<file path="src/rtl/ssd1331_spi_receiver_pkg.sv">
// ============================================================================
// Module   : ssd1331_spi_receiver_pkg
// Brief    : Shared opcodes, reset constants and decoder states for the
//            SSD1331 SPI receiver.
// Revision : 1.0 - initial release
// ============================================================================
`default_nettype none

package ssd1331_spi_receiver_pkg;

  localparam logic [7:0] c_OP_DISPLAY_ON  = 8'hAF;
  localparam logic [7:0] c_OP_DISPLAY_OFF = 8'hAE;
  localparam logic [7:0] c_OP_REMAP       = 8'hA0;
  localparam logic [7:0] c_OP_COL_ADDR    = 8'h15;
  localparam logic [7:0] c_OP_ROW_ADDR    = 8'h75;

  localparam logic [7:0] c_REMAP_DEFAULT  = 8'h40;

  typedef enum logic [1:0] {
    ST_IDLE = 2'd0,
    ST_ARG1 = 2'd1,
    ST_ARG2 = 2'd2
  } rx_state_t;

endpackage

`default_nettype wire

</file>
<file path="src/rtl/ssd1331_spi_receiver_spi_byte_deframer.sv">
// ============================================================================
// Module   : ssd1331_spi_receiver_spi_byte_deframer
// Brief    : Oversampled SPI slave front end: synchronizers, SCK edge detect,
//            byte assembly with CS abort, optional SCK period check
//            (SSD1331_RX_TIMING_CHECK_EN).
// Revision : 1.0 - initial release
// ============================================================================
`default_nettype none

module ssd1331_spi_receiver_spi_byte_deframer #(
  parameter int SYNC_STAGES    = 2,
  parameter int MIN_SCK_PERIOD = 15
) (
  input  logic       i_CLK,
  input  logic       i_RST,
  input  logic       i_cs,
  input  logic       i_mosi,
  input  logic       i_sck,
  input  logic       i_dc,
  input  logic       i_res,
  output logic       o_res_n,
  output logic       o_byte_valid,
  output logic [7:0] o_byte,
  output logic       o_byte_dc,
  output logic       o_timing_err
);

  // Bit order {res, dc, sck, mosi, cs}; idle-high lines reset high.
  localparam logic [4:0] c_SYNC_RST = 5'b10001;

  logic [4:0] r_sync [SYNC_STAGES];

  genvar gi;
  generate
    for (gi = 0; gi < SYNC_STAGES; gi++) begin : g_sync
      if (gi == 0) begin : g_first
        always_ff @(posedge i_CLK) begin
          if (i_RST) r_sync[gi] <= c_SYNC_RST;
          else       r_sync[gi] <= {i_res, i_dc, i_sck, i_mosi, i_cs};
        end
      end else begin : g_next
        always_ff @(posedge i_CLK) begin
          if (i_RST) r_sync[gi] <= c_SYNC_RST;
          else       r_sync[gi] <= r_sync[gi-1];
        end
      end
    end
  endgenerate

  logic [4:0] w_s;
  logic       w_cs, w_mosi, w_sck, w_dc, w_res_n, w_rise, w_srst;

  assign w_s     = r_sync[SYNC_STAGES-1];
  assign w_cs    = w_s[0];
  assign w_mosi  = w_s[1];
  assign w_sck   = w_s[2];
  assign w_dc    = w_s[3];
  assign w_res_n = w_s[4];
  assign w_srst  = i_RST | ~w_res_n;

  logic       r_sck_prev;
  logic [2:0] r_cnt;
  logic [6:0] r_shift;
  logic       r_valid, r_dc;
  logic [7:0] r_byte;

  assign w_rise = w_sck & ~r_sck_prev & ~w_cs;

  always_ff @(posedge i_CLK) begin
    if (i_RST) r_sck_prev <= 1'b0;
    else       r_sck_prev <= w_sck;
  end

  always_ff @(posedge i_CLK) begin
    if (w_srst) begin
      r_cnt   <= 3'd0;
      r_shift <= 7'd0;
      r_byte  <= 8'd0;
      r_dc    <= 1'b0;
      r_valid <= 1'b0;
    end else begin
      r_valid <= 1'b0;
      if (w_cs) begin
        r_cnt <= 3'd0;
      end else if (w_rise) begin
        r_shift <= {r_shift[5:0], w_mosi};
        r_cnt   <= r_cnt + 3'd1;
        if (r_cnt == 3'd7) begin
          r_byte  <= {r_shift, w_mosi};
          r_dc    <= w_dc;
          r_valid <= 1'b1;
        end
      end
    end
  end

  assign o_res_n      = w_res_n;
  assign o_byte_valid = r_valid;
  assign o_byte       = r_byte;
  assign o_byte_dc    = r_dc;

`ifdef SSD1331_RX_TIMING_CHECK_EN
  localparam int c_PER_W = $clog2(MIN_SCK_PERIOD) + 1;

  // r_per holds ticks since the previous rise minus one; saturates.
  logic [c_PER_W-1:0] r_per;
  logic               r_seen, r_terr;

  always_ff @(posedge i_CLK) begin
    if (i_RST) begin
      r_per  <= '0;
      r_seen <= 1'b0;
      r_terr <= 1'b0;
    end else begin
      if (w_cs) r_seen <= 1'b0;
      if (w_rise) begin
        if (r_seen && (r_per < c_PER_W'(MIN_SCK_PERIOD - 1))) r_terr <= 1'b1;
        r_seen <= 1'b1;
        r_per  <= '0;
      end else if (r_per != '1) begin
        r_per <= r_per + 1'b1;
      end
    end
  end

  assign o_timing_err = r_terr;
`else
  localparam int c_unused_min_sck = MIN_SCK_PERIOD;
  assign o_timing_err = 1'b0;
`endif

endmodule

`default_nettype wire

</file>
<file path="src/rtl/ssd1331_spi_receiver.sv">
// ============================================================================
// Module   : ssd1331_spi_receiver
// Brief    : SSD1331 SPI slave model: command decode, window addressing and
//            pixel write generation. SCK period check under
//            SSD1331_RX_TIMING_CHECK_EN.
// Revision : 1.0 - initial release
// ============================================================================
`default_nettype none

module ssd1331_spi_receiver
  import ssd1331_spi_receiver_pkg::*;
#(
  parameter int NUM_COL        = 96,
  parameter int NUM_ROW        = 64,
  parameter int N_COLOR_BITS   = 8,
  parameter int SYNC_STAGES    = 2,
  parameter int MIN_SCK_PERIOD = 15
) (
  input  logic                    i_CLK,
  input  logic                    i_RST,
  input  logic                    i_CS,
  input  logic                    i_MOSI,
  input  logic                    i_SCK,
  input  logic                    i_DC,
  input  logic                    i_RES,
  output logic                    o_BYTE_VALID,
  output logic [7:0]              o_BYTE,
  output logic                    o_BYTE_DC,
  output logic                    o_PIX_WE,
  output logic [6:0]              o_PIX_COL,
  output logic [5:0]              o_PIX_ROW,
  output logic [N_COLOR_BITS-1:0] o_PIX_DATA,
  output logic                    o_DISPLAY_ON,
  output logic [7:0]              o_REMAP,
  output logic                    o_CMD_ERR,
  output logic                    o_TIMING_ERR
);

  logic       w_res_n, w_bv, w_bdc, w_rst;
  logic [7:0] w_byte;

  ssd1331_spi_receiver_spi_byte_deframer #(
    .SYNC_STAGES   (SYNC_STAGES),
    .MIN_SCK_PERIOD(MIN_SCK_PERIOD)
  ) u_deframer (
    .i_CLK       (i_CLK),
    .i_RST       (i_RST),
    .i_cs        (i_CS),
    .i_mosi      (i_MOSI),
    .i_sck       (i_SCK),
    .i_dc        (i_DC),
    .i_res       (i_RES),
    .o_res_n     (w_res_n),
    .o_byte_valid(w_bv),
    .o_byte      (w_byte),
    .o_byte_dc   (w_bdc),
    .o_timing_err(o_TIMING_ERR)
  );

  assign w_rst = i_RST | ~w_res_n;

  rx_state_t  r_state, w_state_nx;
  logic [7:0] r_opcode, r_remap;
  logic [6:0] r_arg1, r_col_start, r_col_end, r_col_ptr;
  logic [5:0] r_row_start, r_row_end, r_row_ptr;
  logic       r_disp;

  // Out-of-range window arguments clamp to the last column/row.
  logic       w_col_oor, w_row_oor, w_is_col, w_oor;
  logic [6:0] w_col_arg;
  logic [5:0] w_row_arg;

  assign w_col_oor = (w_byte >= 8'(NUM_COL));
  assign w_row_oor = (w_byte >= 8'(NUM_ROW));
  assign w_col_arg = w_col_oor ? 7'(NUM_COL - 1) : w_byte[6:0];
  assign w_row_arg = w_row_oor ? 6'(NUM_ROW - 1) : w_byte[5:0];
  assign w_is_col  = (r_opcode == c_OP_COL_ADDR);
  assign w_oor     = w_is_col ? w_col_oor : w_row_oor;

  logic w_pix_we, w_cmd_err, w_ld_op, w_disp_on, w_disp_off;
  logic w_ld_remap, w_ld_arg1, w_commit;

  always_comb begin
    w_state_nx = r_state;
    w_pix_we   = 1'b0;
    w_cmd_err  = 1'b0;
    w_ld_op    = 1'b0;
    w_disp_on  = 1'b0;
    w_disp_off = 1'b0;
    w_ld_remap = 1'b0;
    w_ld_arg1  = 1'b0;
    w_commit   = 1'b0;
    if (w_bv) begin
      if (w_bdc) begin
        // Data in mid-command aborts the command but is still drawn.
        w_pix_we = 1'b1;
        if (r_state != ST_IDLE) begin
          w_cmd_err  = 1'b1;
          w_state_nx = ST_IDLE;
        end
      end else begin
        case (r_state)
          ST_IDLE: begin
            case (w_byte)
              c_OP_DISPLAY_ON:  w_disp_on  = 1'b1;
              c_OP_DISPLAY_OFF: w_disp_off = 1'b1;
              c_OP_REMAP, c_OP_COL_ADDR, c_OP_ROW_ADDR: begin
                w_ld_op    = 1'b1;
                w_state_nx = ST_ARG1;
              end
              default: w_cmd_err = 1'b1;
            endcase
          end
          ST_ARG1: begin
            if (r_opcode == c_OP_REMAP) begin
              w_ld_remap = 1'b1;
              w_state_nx = ST_IDLE;
            end else begin
              w_ld_arg1  = 1'b1;
              w_cmd_err  = w_oor;
              w_state_nx = ST_ARG2;
            end
          end
          ST_ARG2: begin
            w_commit   = 1'b1;
            w_cmd_err  = w_oor;
            w_state_nx = ST_IDLE;
          end
          default: w_state_nx = ST_IDLE;
        endcase
      end
    end
  end

  always_ff @(posedge i_CLK) begin
    if (w_rst) r_state <= ST_IDLE;
    else       r_state <= w_state_nx;
  end

  always_ff @(posedge i_CLK) begin
    if (w_rst) begin
      r_opcode    <= 8'd0;
      r_remap     <= c_REMAP_DEFAULT;
      r_disp      <= 1'b0;
      r_arg1      <= 7'd0;
      r_col_start <= 7'd0;
      r_col_end   <= 7'(NUM_COL - 1);
      r_col_ptr   <= 7'd0;
      r_row_start <= 6'd0;
      r_row_end   <= 6'(NUM_ROW - 1);
      r_row_ptr   <= 6'd0;
    end else begin
      if (w_ld_op)    r_opcode <= w_byte;
      if (w_disp_on)  r_disp   <= 1'b1;
      if (w_disp_off) r_disp   <= 1'b0;
      if (w_ld_remap) r_remap  <= w_byte;
      if (w_ld_arg1)  r_arg1   <= w_is_col ? w_col_arg : {1'b0, w_row_arg};
      if (w_commit) begin
        if (w_is_col) begin
          r_col_start <= r_arg1;
          r_col_end   <= w_col_arg;
          r_col_ptr   <= r_arg1;
        end else begin
          r_row_start <= r_arg1[5:0];
          r_row_end   <= w_row_arg;
          r_row_ptr   <= r_arg1[5:0];
        end
      end
      // Wrap on the window end or the array edge, whichever comes first.
      if (w_pix_we) begin
        if ((r_col_ptr == r_col_end) || (r_col_ptr == 7'(NUM_COL - 1))) begin
          r_col_ptr <= r_col_start;
          if ((r_row_ptr == r_row_end) || (r_row_ptr == 6'(NUM_ROW - 1)))
            r_row_ptr <= r_row_start;
          else
            r_row_ptr <= r_row_ptr + 6'd1;
        end else begin
          r_col_ptr <= r_col_ptr + 7'd1;
        end
      end
    end
  end

  assign o_BYTE_VALID = w_bv;
  assign o_BYTE       = w_byte;
  assign o_BYTE_DC    = w_bdc;
  assign o_PIX_WE     = w_pix_we;
  assign o_PIX_COL    = r_col_ptr;
  assign o_PIX_ROW    = r_row_ptr;
  assign o_PIX_DATA   = N_COLOR_BITS'(w_byte);
  assign o_DISPLAY_ON = r_disp;
  assign o_REMAP      = r_remap;
  assign o_CMD_ERR    = w_cmd_err;

endmodule

`default_nettype wire

</file>
<file path="config.mk">
export PLATFORM = asap7
export DESIGN_NAME = ssd1331_spi_receiver
export DESIGN_NICKNAME = d
export VERILOG_FILES = /design/src/rtl/ssd1331_spi_receiver_pkg.sv /design/src/rtl/ssd1331_spi_receiver_spi_byte_deframer.sv /design/src/rtl/ssd1331_spi_receiver.sv
export SDC_FILE = /design/constraint.sdc
export NUM_CORES = 1
export LEC_CHECK = 0
export ABC_AREA = 0
export BUFFER_PORTS_ARGS = -buffer_cell BUFx2_ASAP7_75t_R
export CORE_ASPECT_RATIO = 1.25
export CORE_MARGIN = 1
export CORE_UTILIZATION = 50
export CORNER = BC
export CTS_BUF_LIST = BUFx4_ASAP7_75t_R BUFx8_ASAP7_75t_R
export DETAILED_ROUTE_END_ITERATION = 10
export MAX_ROUTING_LAYER = M5
export PLACE_DENSITY = 0.71
export REMOVE_ABC_BUFFERS = 1
export SLEW_MARGIN = 0
export SYNTH_ARGS = -nofsm -noshare
export SYNTH_HDL_FRONTEND = slang
export SYNTH_SLANG_ARGS = --single-unit
</file>
<file path="constraint.sdc">
# times in ps, capacitances in fF
create_clock -name i_CLK -period 400 [get_ports i_CLK]
set_input_delay 100 -clock i_CLK [delete_from_list [all_inputs] [get_ports i_CLK]]
set_output_delay 100 -clock i_CLK [all_outputs]
set_load 0.5 [all_outputs]
</file>
==> results.txt, run 1 <==
----------------------------------------------------
[STA]
  Worst relative slew slack ... 60.4%
  Share of the clock period used by the worst path after layout ... 86.0%
  Number of max-slew violations in the final report ... 0
  RSZ-0062 raised after global routing ... no
  Sum of negative setup slack ... 0 ps
  Worst-Margin Slew ... 127 ps
  Final Hold Vio Count ... 0
  Final WS setup ... 56.1 ps
  Maximum operating frequency ... 2910 MHz
  Final critical-path required period ... 344 ps
  Post-route clock skew ... 3.61 ps
  Number of setup violations in the final report ... 0

[Logic synthesis]
  Area leader, netlist ... DFFHQNx1
  Top-area cell type share of the netlist area ... 40.3%
  Adder-cell share of the synthesized area ... 0%
  Xor-xnor portion of the synthesized cell area ... 4.62%
  Dominant combinational cell family by area after synthesis ... simple AND/OR/NAND/NOR gates
  Prevailing post-synth register cell ... DFFHQNx1
  Flop and latch count out of synthesis ... 96
  Syn. warnings ... 1
  Avg Inst Size Synth ... 0.132 µm²
  Yosys cell types ... 38
  Post-synthesis sequential area ratio ... 40.3%
  Fraction of synthesis flops using an asynchronous set or reset pin ... 0%
  Cells after Synth ... 524
  Simple-gate share of the synthesized area ... 23.0%
  Top post-synthesis cells by area ... DFFHQNx1, NAND2x1, OA211x2, INVx1, AND3x1
  Complex-gate fraction of the synthesized area ... 22.8%
  Post-synthesis cell area ... 69.4 µm²

[Clock network]
  Clock-pin slew on the worst setup and hold paths ... 22 ps
  Sinks on Clock Net ... 96
  Bufs on Longest Clock Path ... 2
  Quantity of gates resized following cts ... 0
  H-tree level count ... 3
  Worst-Skew Late Latency ... 49 ps
  Post-CTS Setup Bufs ... 0
  TritonCTS clock tree ... done
  Root buffer cell ... BUFx4
  Clock buffer count from CTS ... 9
  Number of hold buffers added after CTS ... 0

[Floorplanning]
  Count of boundary I/O pins ... 50
  Standard-cell row count ... 48
  Die W ... 12.5 µm
  Placeable core region ... 136 µm²
  Chip Height ... 15.2 µm
  Die outline area ... 190 µm²
  Starting density of the core ... 51.1%

[Setup path]
  Setup CP Type ... flip-flop to output pin
  Critical path buffers and inverters ... 2
  Delay of the slowest critical-path stage ... 56 ps
  Slowest CP cell ... DFFHQNx1
  Start point of the critical path ... u_deframer.o_byte[4]$_SDFFE_PP0P_
  Most used cell along the critical path ... OR4x1
  Endpoint kind of the worst setup timing path ... output pin
  Critical Path Start Type ... flip-flop
  Required time worst endpoint ... 300 ps
  Critical path data arrival time ... 244 ps
  CP Cell Sequence ... INVx1 -> OR4x1 -> OR4x1 -> AND4x1 -> OA31x2 -> BUFx2
  Crit-path max FO ... 6
  Reg-to-Reg Start ... u_deframer.o_byte_valid$_SDFF_PP0_
  CP delay by family, top ... simple AND/OR/NAND/NOR gates

[Finish]
  Diode count ... 0
  Net count, final ... 552
  Layout Utilization ... 54.7%
  Most common cell after layout, fill and taps aside ... DFFHQNx1
  Final cell count without fillers ... 646
  Most used cells in the layout excluding fill and tap cells ... DFFHQNx1, INVx1, NAND2x1
  Proportion of layout cells with a drive suffix above 1 ... 33.8%
  Area of all placed cells without fillers ... 74.2 µm²
  Area added between synthesis and finish ... 6.95%

[Global route]
  Global-route usage over all layers ... 11.0%
  Wire length of the first global-routing pass ... 2050 µm
  Largest net degree at the start of global routing ... 30
  Total grt overflow ... 0
  Via count of the first global-routing pass ... 4268

[Power and ir drop]
  Worst-case vdd ir drop ... 2.64 mV
  Pwr per Cell Area ... 7790 nW/µm²
  Cell leakage power ... 47.8 nW

[Placement]
  Placed inst area ... 72.5 µm²
  Detail Placement HPWL ... 935 µm
  Number of buffer cells added on primary ports ... 48
  # placed instances ... 630
  Gpl congestion ... 0.577
  Worst slack at placement ... 111 ps

[Status]
  Run status ... finished, final reports clean

[Route]
  Routed vias/inst ... 6.99
  Routed WL per cell ... 1.99 µm
  Via count ... 4517
  Routed WL ... 1290 µm
  Detailed-routing iteration count for the pre-antenna-repair pass ... 4
  DR iter-0 viols ... 142
  Number of nets still failing antenna checks after routing ... 0
  Detailed-route DRC error count ... 0

[Min path]
  Kind of path behind the tightest hold check ... flip-flop to flip-flop
  Launch point of the worst hold path ... u_deframer.r_sync[0][0]$_SDFF_PP1_

[Flow run]
  Max-cap check violation count ... 0

----------------------------------------------------
-- layout make-up --
| cell class | instances | area (µm²) |
|---|---|---|
| tie cells | 1 | 0.0437 |
| clock inverters | 6 | 0.729 |
| repair buffers | 50 | 3.73 |
| flip-flops and latches | 96 | 28.0 |
| multi-input cells | 320 | 34.9 |
| well taps | 96 | 2.80 |
| fillers | 684 | 61.5 |
| clock buffers | 10 | 1.02 |
| inverters | 67 | 2.97 |
-- registers in the layout, summed over array words and instances (netlist names) --
signal,cells
r_state,2
o_PIX_COL,7
u_deframer.r_shift,7
r_col_end,7
u_deframer.o_byte,8
o_PIX_ROW,6
u_deframer.r_sck_prev,1
o_REMAP,8
r_opcode,8
u_deframer.o_byte_dc,1
u_deframer.o_byte_valid,1
r_arg1,7
o_DISPLAY_ON,1
u_deframer.r_sync,10
r_col_start,7
r_row_start,6
r_row_end,6
u_deframer.r_cnt,3
-- stage by stage --
step	power [mW]	hold WS, ps
floorplan	0.387	30.4
global placement	0.392	30.7
detailed placement	0.392	31.1
CTS	0.580	31.5
global route	0.590	32.3
finish	0.578	31.6
-- synthesized netlist by cell type, types with 12 or more instances --
cell	count
INVx1	64
OA211x2	40
AO21x1	16
OR3x1	17
DFFHQNx1	96
OA21x2	19
AND2x2	21
BUFx2	31
NAND2x1	55
OAI21x1	14
NOR2x1	12
AND3x1	29
-- kinds of logic (layout without fill, tap and decap cells) --
group,count (synthesis),count (layout)
flip-flops,96,96
buffers and inverters,107,133
other,1,1
AO/OA/AOI/OAI,127,127
XOR/XNOR,20,20
AND/OR/NAND/NOR,173,173
-- power breakdown --
part | internal (mW) | switching [mW] | leakage (nW) | total [mW]
logic | 0.00473 | 0.0104 | 31.5 | 0.0152
registers | 0.360 | 0.00130 | 15.2 | 0.362
clock network | 0.0696 | 0.132 | 1.15 | 0.201
-- worst paths after layout --
kind	endpoint	cells past startpoint	slack, ps
worst min register to register	u_deframer.r_sync[1][0]$_SDFF_PP1_	1	32
worst min-delay path	u_deframer.r_sync[1][0]$_SDFF_PP1_	1	32
worst max register to register	o_PIX_COL[5]$_SDFFE_PP0P_	5	143
worst max-delay path	o_CMD_ERR	6	56
-- worst register-to-register path, stage by stage (launching register included) --
cell and delay, ps:
DFFHQNx1 58, INVx2 22, AND4x1 73, NAND2x2 45, AO221x1 32, OA211x2 27
-- layer usage --
metal	vias to the layer above	routed length, µm	track usage, %
M1	1832	-	-
M2	2483	531	19.2
M3	174	663	17.6
M4	28	65	1.83
M5	0	28	2.48
M6	0	0	-
M7	-	0	-
(Power assumes the default switching activity.)
==> run 2, diff against run 1 <==
- REMOVE_ABC_BUFFERS: 1 -> not set
==> run 2 against run 1 <==
Effect of this change: clock power increased by 3%; combinational power decreased by 4%; clock skew increased by 0.075 ps; core utilization decreased by 0.11 points; design area decreased by 0.20%; largest cell class unchanged.
==> results.txt, run 2 (synthesis gave the netlist of run 1 again) <==
----------------------------------------------------
[Global route]
  Via count of the first global-routing pass ... 4316
  Global-route usage over all layers ... 11.3%
  Layer with the highest usage after global routing ... M2
  GR Util M2 ... 19.1%
  M3 routing resource usage after global routing ... 18.0%
  Wire length of the first global-routing pass ... 2110 µm
  M4 routing resource usage after global routing ... 1.92%
  Largest net degree at the start of global routing ... 57
  Total grt overflow ... 0

[Floorplanning]
  Count of boundary I/O pins ... 50
  Placeable core region ... 136 µm²
  Die outline area ... 190 µm²
  Chip Height ... 15.2 µm
  Standard-cell row count ... 48
  Die W ... 12.5 µm
  Starting density of the core ... 51.1%

[Clock network]
  Sinks on Clock Net ... 96
  TritonCTS clock tree ... done
  Clock buffer count from CTS ... 9
  Bufs on Longest Clock Path ... 2
  Quantity of gates resized following cts ... 0
  Worst-Skew Late Latency ... 50 ps
  Root buffer cell ... BUFx4
  Post-CTS Setup Bufs ... 0
  H-tree level count ... 3
  Number of hold buffers added after CTS ... 0
  Clock-pin slew on the worst setup and hold paths ... 23 ps

[Finish]
  Layout Utilization ... 54.6%
  Area added between synthesis and finish ... 6.74%
  Diode count ... 0
  Most used cells in the layout excluding fill and tap cells ... DFFHQNx1, INVx1, NAND2x1
  Final cell count without fillers ... 646
  Most common cell after layout, fill and taps aside ... DFFHQNx1
  Net count, final ... 552
  Count of fill cells added during filler insertion ... 716
  Proportion of layout cells with a drive suffix above 1 ... 33.8%
  Register containing the most flip-flops in the final layout ... u_deframer.r_sync
  Max FFs per register ... 10

[Route]
  Routed WL per cell ... 2.03 µm
  Via count ... 4633
  Detailed-route DRC error count ... 0
  M3 layer wire length in the routed design ... 678 µm
  Number of nets still failing antenna checks after routing ... 0
  Routed length on M4 ... 81 µm
  WL M2 ... 499 µm
  Routed WL ... 1310 µm
  Detailed-routing iteration count for the pre-antenna-repair pass ... 4
  Routed vias/inst ... 7.17
  DR iter-0 viols ... 133

[STA]
  Final critical-path required period ... 343 ps
  Post-route clock skew ... 3.68 ps
  Final Hold Vio Count ... 0
  Number of max-slew violations in the final report ... 0
  Final worst hold slack ... 31.9 ps
  Number of setup violations in the final report ... 0
  Sum of negative setup slack ... 0 ps
  Worst-Margin Slew ... 121 ps
  Worst relative slew slack ... 62.1%
  Final WS setup ... 57.0 ps
  Share of the clock period used by the worst path after layout ... 85.8%
  RSZ-0062 raised after global routing ... no
  Maximum operating frequency ... 2920 MHz

[Placement]
  # placed instances ... 630
  Detail Placement HPWL ... 959 µm
  Number of buffer cells added on primary ports ... 48
  Worst slack at placement ... 112 ps
  Gpl congestion ... 0.581

[Setup path]
  Capture point of the worst reg-to-reg path ... o_PIX_ROW[1]$_SDFF_PP0_
  Critical Path Start Type ... flip-flop
  CP Cell Sequence ... INVx1 -> OR4x1 -> OR4x1 -> AND4x1 -> OA31x2 -> BUFx2
  Slowest CP cell ... DFFHQNx1
  Most used cell along the critical path ... OR4x1
  Required time worst endpoint ... 300 ps
  Setup CP Type ... flip-flop to output pin
  Critical path data arrival time ... 243 ps
  Worst-case reg-to-reg path depth ... 6
  Delay of the slowest critical-path stage ... 56 ps
  Reg-to-Reg Start ... u_deframer.o_byte_valid$_SDFF_PP0_
  Endpoint kind of the worst setup timing path ... output pin
  Start point of the critical path ... u_deframer.o_byte[4]$_SDFFE_PP0P_
  Minimum setup slack among reg-to-reg paths ... 160 ps
  Crit-path max FO ... 6

[Min path]
  Sink of the worst hold path ... u_deframer.r_sync[1][0]$_SDFF_PP1_
  Depth of the worst hold-timing path ... 1
  Kind of path behind the tightest hold check ... flip-flop to flip-flop
  Launch point of the worst hold path ... u_deframer.r_sync[0][0]$_SDFF_PP1_

[Status]
  Run status ... finished, final reports clean

[Power and ir drop]
  Cell leakage power ... 47.9 nW
  Worst-case vdd ir drop ... 2.83 mV
  Pwr per Cell Area ... 7880 nW/µm²

[Flow run]
  Max-cap check violation count ... 0

[Logic synthesis]
  Post-Synthesis Net Count ... 531

----------------------------------------------------
run 2: changes by cell type in the layout (fill, tap and decap cells not counted):
cell / previous run / this run
INVx5: 0 / 3
CKINVDCx5p33: 1 / 0
INVx2: 5 / 3
INVx4: 2 / 3
BUFx4: 10 / 9
run 2: critical path: cells and delay by family (launching register included):
family	cells	cell delay [ps]
DFF	1	56
and+or+nand+nor	3	81
AOI/OAI and AO/OA	1	17
buffers and inverters	2	39
run 2: through the flow:
stage          power [mW]  instance area [µm²]
4_1_cts             0.585                 74.1
5_1_grt             0.594                 74.1
2_1_floorplan       0.390                 69.4
3_5_place_dp        0.391                 72.5
6_report            0.584                 74.1
3_3_place_gp        0.391                 72.5
run 2: how the worst max path moves through the flow:
stage                end  slack (ps)  cells past startpoint
2_1_floorplan  o_CMD_ERR         140                      6
3_3_place_gp   o_CMD_ERR         116                      6
3_5_place_dp   o_CMD_ERR         112                      6
4_1_cts        o_CMD_ERR          56                      6
5_1_grt        o_CMD_ERR          48                      6
6_report       o_CMD_ERR          57                      6
run 2: report_power, final:
group	internal, mW	leakage (nW)	total [mW]	switching [mW]
Combinational	0.00431	31.5	0.0146	0.0103
Sequential	0.360	15.2	0.362	0.00131
Clock	0.0678	1.22	0.207	0.139
run 2: cell type report:
cell class / count / area, µm² / share of cell area, %
Tie cell: 1 / 0.0437 / 0.0590
Sequential cell: 96 / 28.0 / 37.8
Tap cell: 96 / 2.80 / 3.78
Multi-Input combinational cell: 320 / 34.9 / 47.2
Clock buffer: 9 / 0.919 / 1.24
Inverter: 67 / 2.97 / 4.01
Timing Repair Buffer: 50 / 3.73 / 5.04
Clock inverter: 7 / 0.685 / 0.925
run 2: metal layers:
metal | up-vias | share of wire [%]
M1 | 1832 | -
M2 | 2529 | 38
M3 | 224 | 52
M4 | 48 | 6.2
M5 | 0 | 3.8
M6 | 0 | 0
M7 | - | 0
==> run 3, diff against run 2 <==
- CORE_UTILIZATION: 50 -> 30
- PLACE_DENSITY: 0.71 -> not set
==> run 3 against run 2 <==
Effect of this change: via count decreased by 1.9%; design area increased by 1.8%; clock skew decreased by 0.13 ps; critical path depth unchanged; critical path type unchanged; critical endpoint unchanged; largest power group unchanged.
==> results.txt, run 3 (synthesis gave the netlist of run 1 again) <==
----------------------------------------------------
[Status]
  Run status ... finished, final reports clean

[Global route]
  Wire length of the first global-routing pass ... 2220 µm
  Global-route usage over all layers ... 7.56%
  Via count of the first global-routing pass ... 4436
  Total grt overflow ... 0
  Largest net degree at the start of global routing ... 31

[STA]
  Final Hold Vio Count ... 0
  Number of max-slew violations in the final report ... 0
  Worst-Margin Slew ... 119 ps
  Worst relative slew slack ... 62.7%
  Sum of negative setup slack ... 0 ps
  Maximum operating frequency ... 2900 MHz
  Final critical-path required period ... 345 ps
  Final WS setup ... 55.5 ps
  RSZ-0062 raised after global routing ... no
  Share of the clock period used by the worst path after layout ... 86.1%
  Post-route clock skew ... 3.55 ps
  Number of setup violations in the final report ... 0
  Final worst hold slack ... 31.3 ps

[Min path]
  Launch point of the worst hold path ... u_deframer.r_sync[0][0]$_SDFF_PP1_
  Kind of path behind the tightest hold check ... flip-flop to flip-flop

[Route]
  Detailed-route DRC error count ... 0
  Number of nets still failing antenna checks after routing ... 0
  Routed WL ... 1400 µm
  DR iter-0 viols ... 91
  Routed WL per cell ... 2.07 µm
  Routed vias/inst ... 6.73
  Via count ... 4545
  Detailed-routing iteration count for the pre-antenna-repair pass ... 4

[Placement]
  Worst slack at placement ... 111 ps
  Detail Placement HPWL ... 1060 µm
  Gpl congestion ... 0.606
  Number of buffer cells added on primary ports ... 48

[Finish]
  Diode count ... 0
  Net count, final ... 553
  Count of fill cells added during filler insertion ... 1079
  Proportion of layout cells with a drive suffix above 1 ... 33.9%
  Sequential cell area ... 28.0 µm²
  Layout Utilization ... 33.2%
  Register containing the most flip-flops in the final layout ... u_deframer.r_sync
  Most common cell after layout, fill and taps aside ... DFFHQNx1
  Max FFs per register ... 10
  Area added between synthesis and finish ... 8.68%
  Area occupied by multi-input gates ... 34.9 µm²
  Most used cells in the layout excluding fill and tap cells ... DFFHQNx1, INVx1, NAND2x1

[Floorplanning]
  Starting density of the core ... 30.6%
  Placeable core region ... 227 µm²
  Chip Height ... 19.0 µm
  Standard-cell row count ... 62
  Count of boundary I/O pins ... 50
  Die outline area ... 297 µm²
  Die W ... 15.6 µm

[Clock network]
  Worst-Skew Late Latency ... 51 ps
  Post-CTS Setup Bufs ... 0
  Bufs on Longest Clock Path ... 2
  Root buffer cell ... BUFx4
  Sinks on Clock Net ... 96
  Clock buffer count from CTS ... 9
  Quantity of gates resized following cts ... 0
  TritonCTS clock tree ... done
  H-tree level count ... 3
  Clock-pin slew on the worst setup and hold paths ... 23 ps
  Number of hold buffers added after CTS ... 0

[Setup path]
  Critical Path Start Type ... flip-flop
  Start point of the critical path ... u_deframer.o_byte[4]$_SDFFE_PP0P_
  Critical path data arrival time ... 245 ps
  Crit-path max FO ... 6
  Required time worst endpoint ... 300 ps
  Setup CP Type ... flip-flop to output pin
  Reg-to-Reg Start ... u_deframer.o_byte_valid$_SDFF_PP0_
  Endpoint kind of the worst setup timing path ... output pin

[Logic synthesis]
  Post-Synthesis Net Count ... 531

[Power and ir drop]
  Worst-case vdd ir drop ... 2.01 mV
  Pwr per Cell Area ... 7850 nW/µm²
  Overall power ... 0.592 mW
  Cell leakage power ... 48.0 nW

[Flow run]
  Max-cap check violation count ... 0

----------------------------------------------------
==> run 3: final timing paths <==
path,to,slack (ps),depth (start not counted)
setup / recovery,o_CMD_ERR,55,6
hold / removal,u_deframer.r_sync[1][0]$_SDFF_PP1_,31,1
setup reg to reg,r_col_end[5]$_SDFFE_PP0P_,166,6
hold reg to reg,u_deframer.r_sync[1][0]$_SDFF_PP1_,31,1
==> run 3: area by class of cell <==
class	count	share of cell area [%]
multi-input cells	320	46.3
flip-flops and latches	96	37.1
repair buffers	51	4.99
well taps	124	4.79
inverters	67	3.94
clock inverters	7	1.57
clock buffers	9	1.22
tie cells	1	0.0580
==> run 3: metal layers <==
metal / vias to the layer above / GRT usage [%] / part of all wire (%) / wire length (µm)
M7: - / - / 0 / 0
M6: 0 / - / 0 / 0
M5: 0 / 2.11 / 3.6 / 50
M4: 51 / 1.38 / 4.7 / 65
M3: 179 / 12.5 / 53 / 740
M2: 2481 / 12.1 / 39 / 540
M1: 1834 / - / - / -
==> run 3: power by group <==
part           internal, mW  switching (mW)  total, mW
sequential            0.360         0.00129      0.362
combinational       0.00435          0.0104     0.0147
clock                0.0703           0.146      0.216
total                 0.435           0.157      0.592
==> run 3: stage by stage <==
stage	instances	area, µm²
floorplan	524	69.4
global placement	659	73.3
detailed placement	659	73.3
CTS	675	75.4
global route	675	75.4
finish	675	75.4
==> run 3: worst max-delay path: stages (launching register included) <==
cell and delay (ps):
DFFHQNx1 57, INVx1 25, OR4x1 29, OR4x1 34, AND4x1 18, OA31x2 17
BUFx2 13
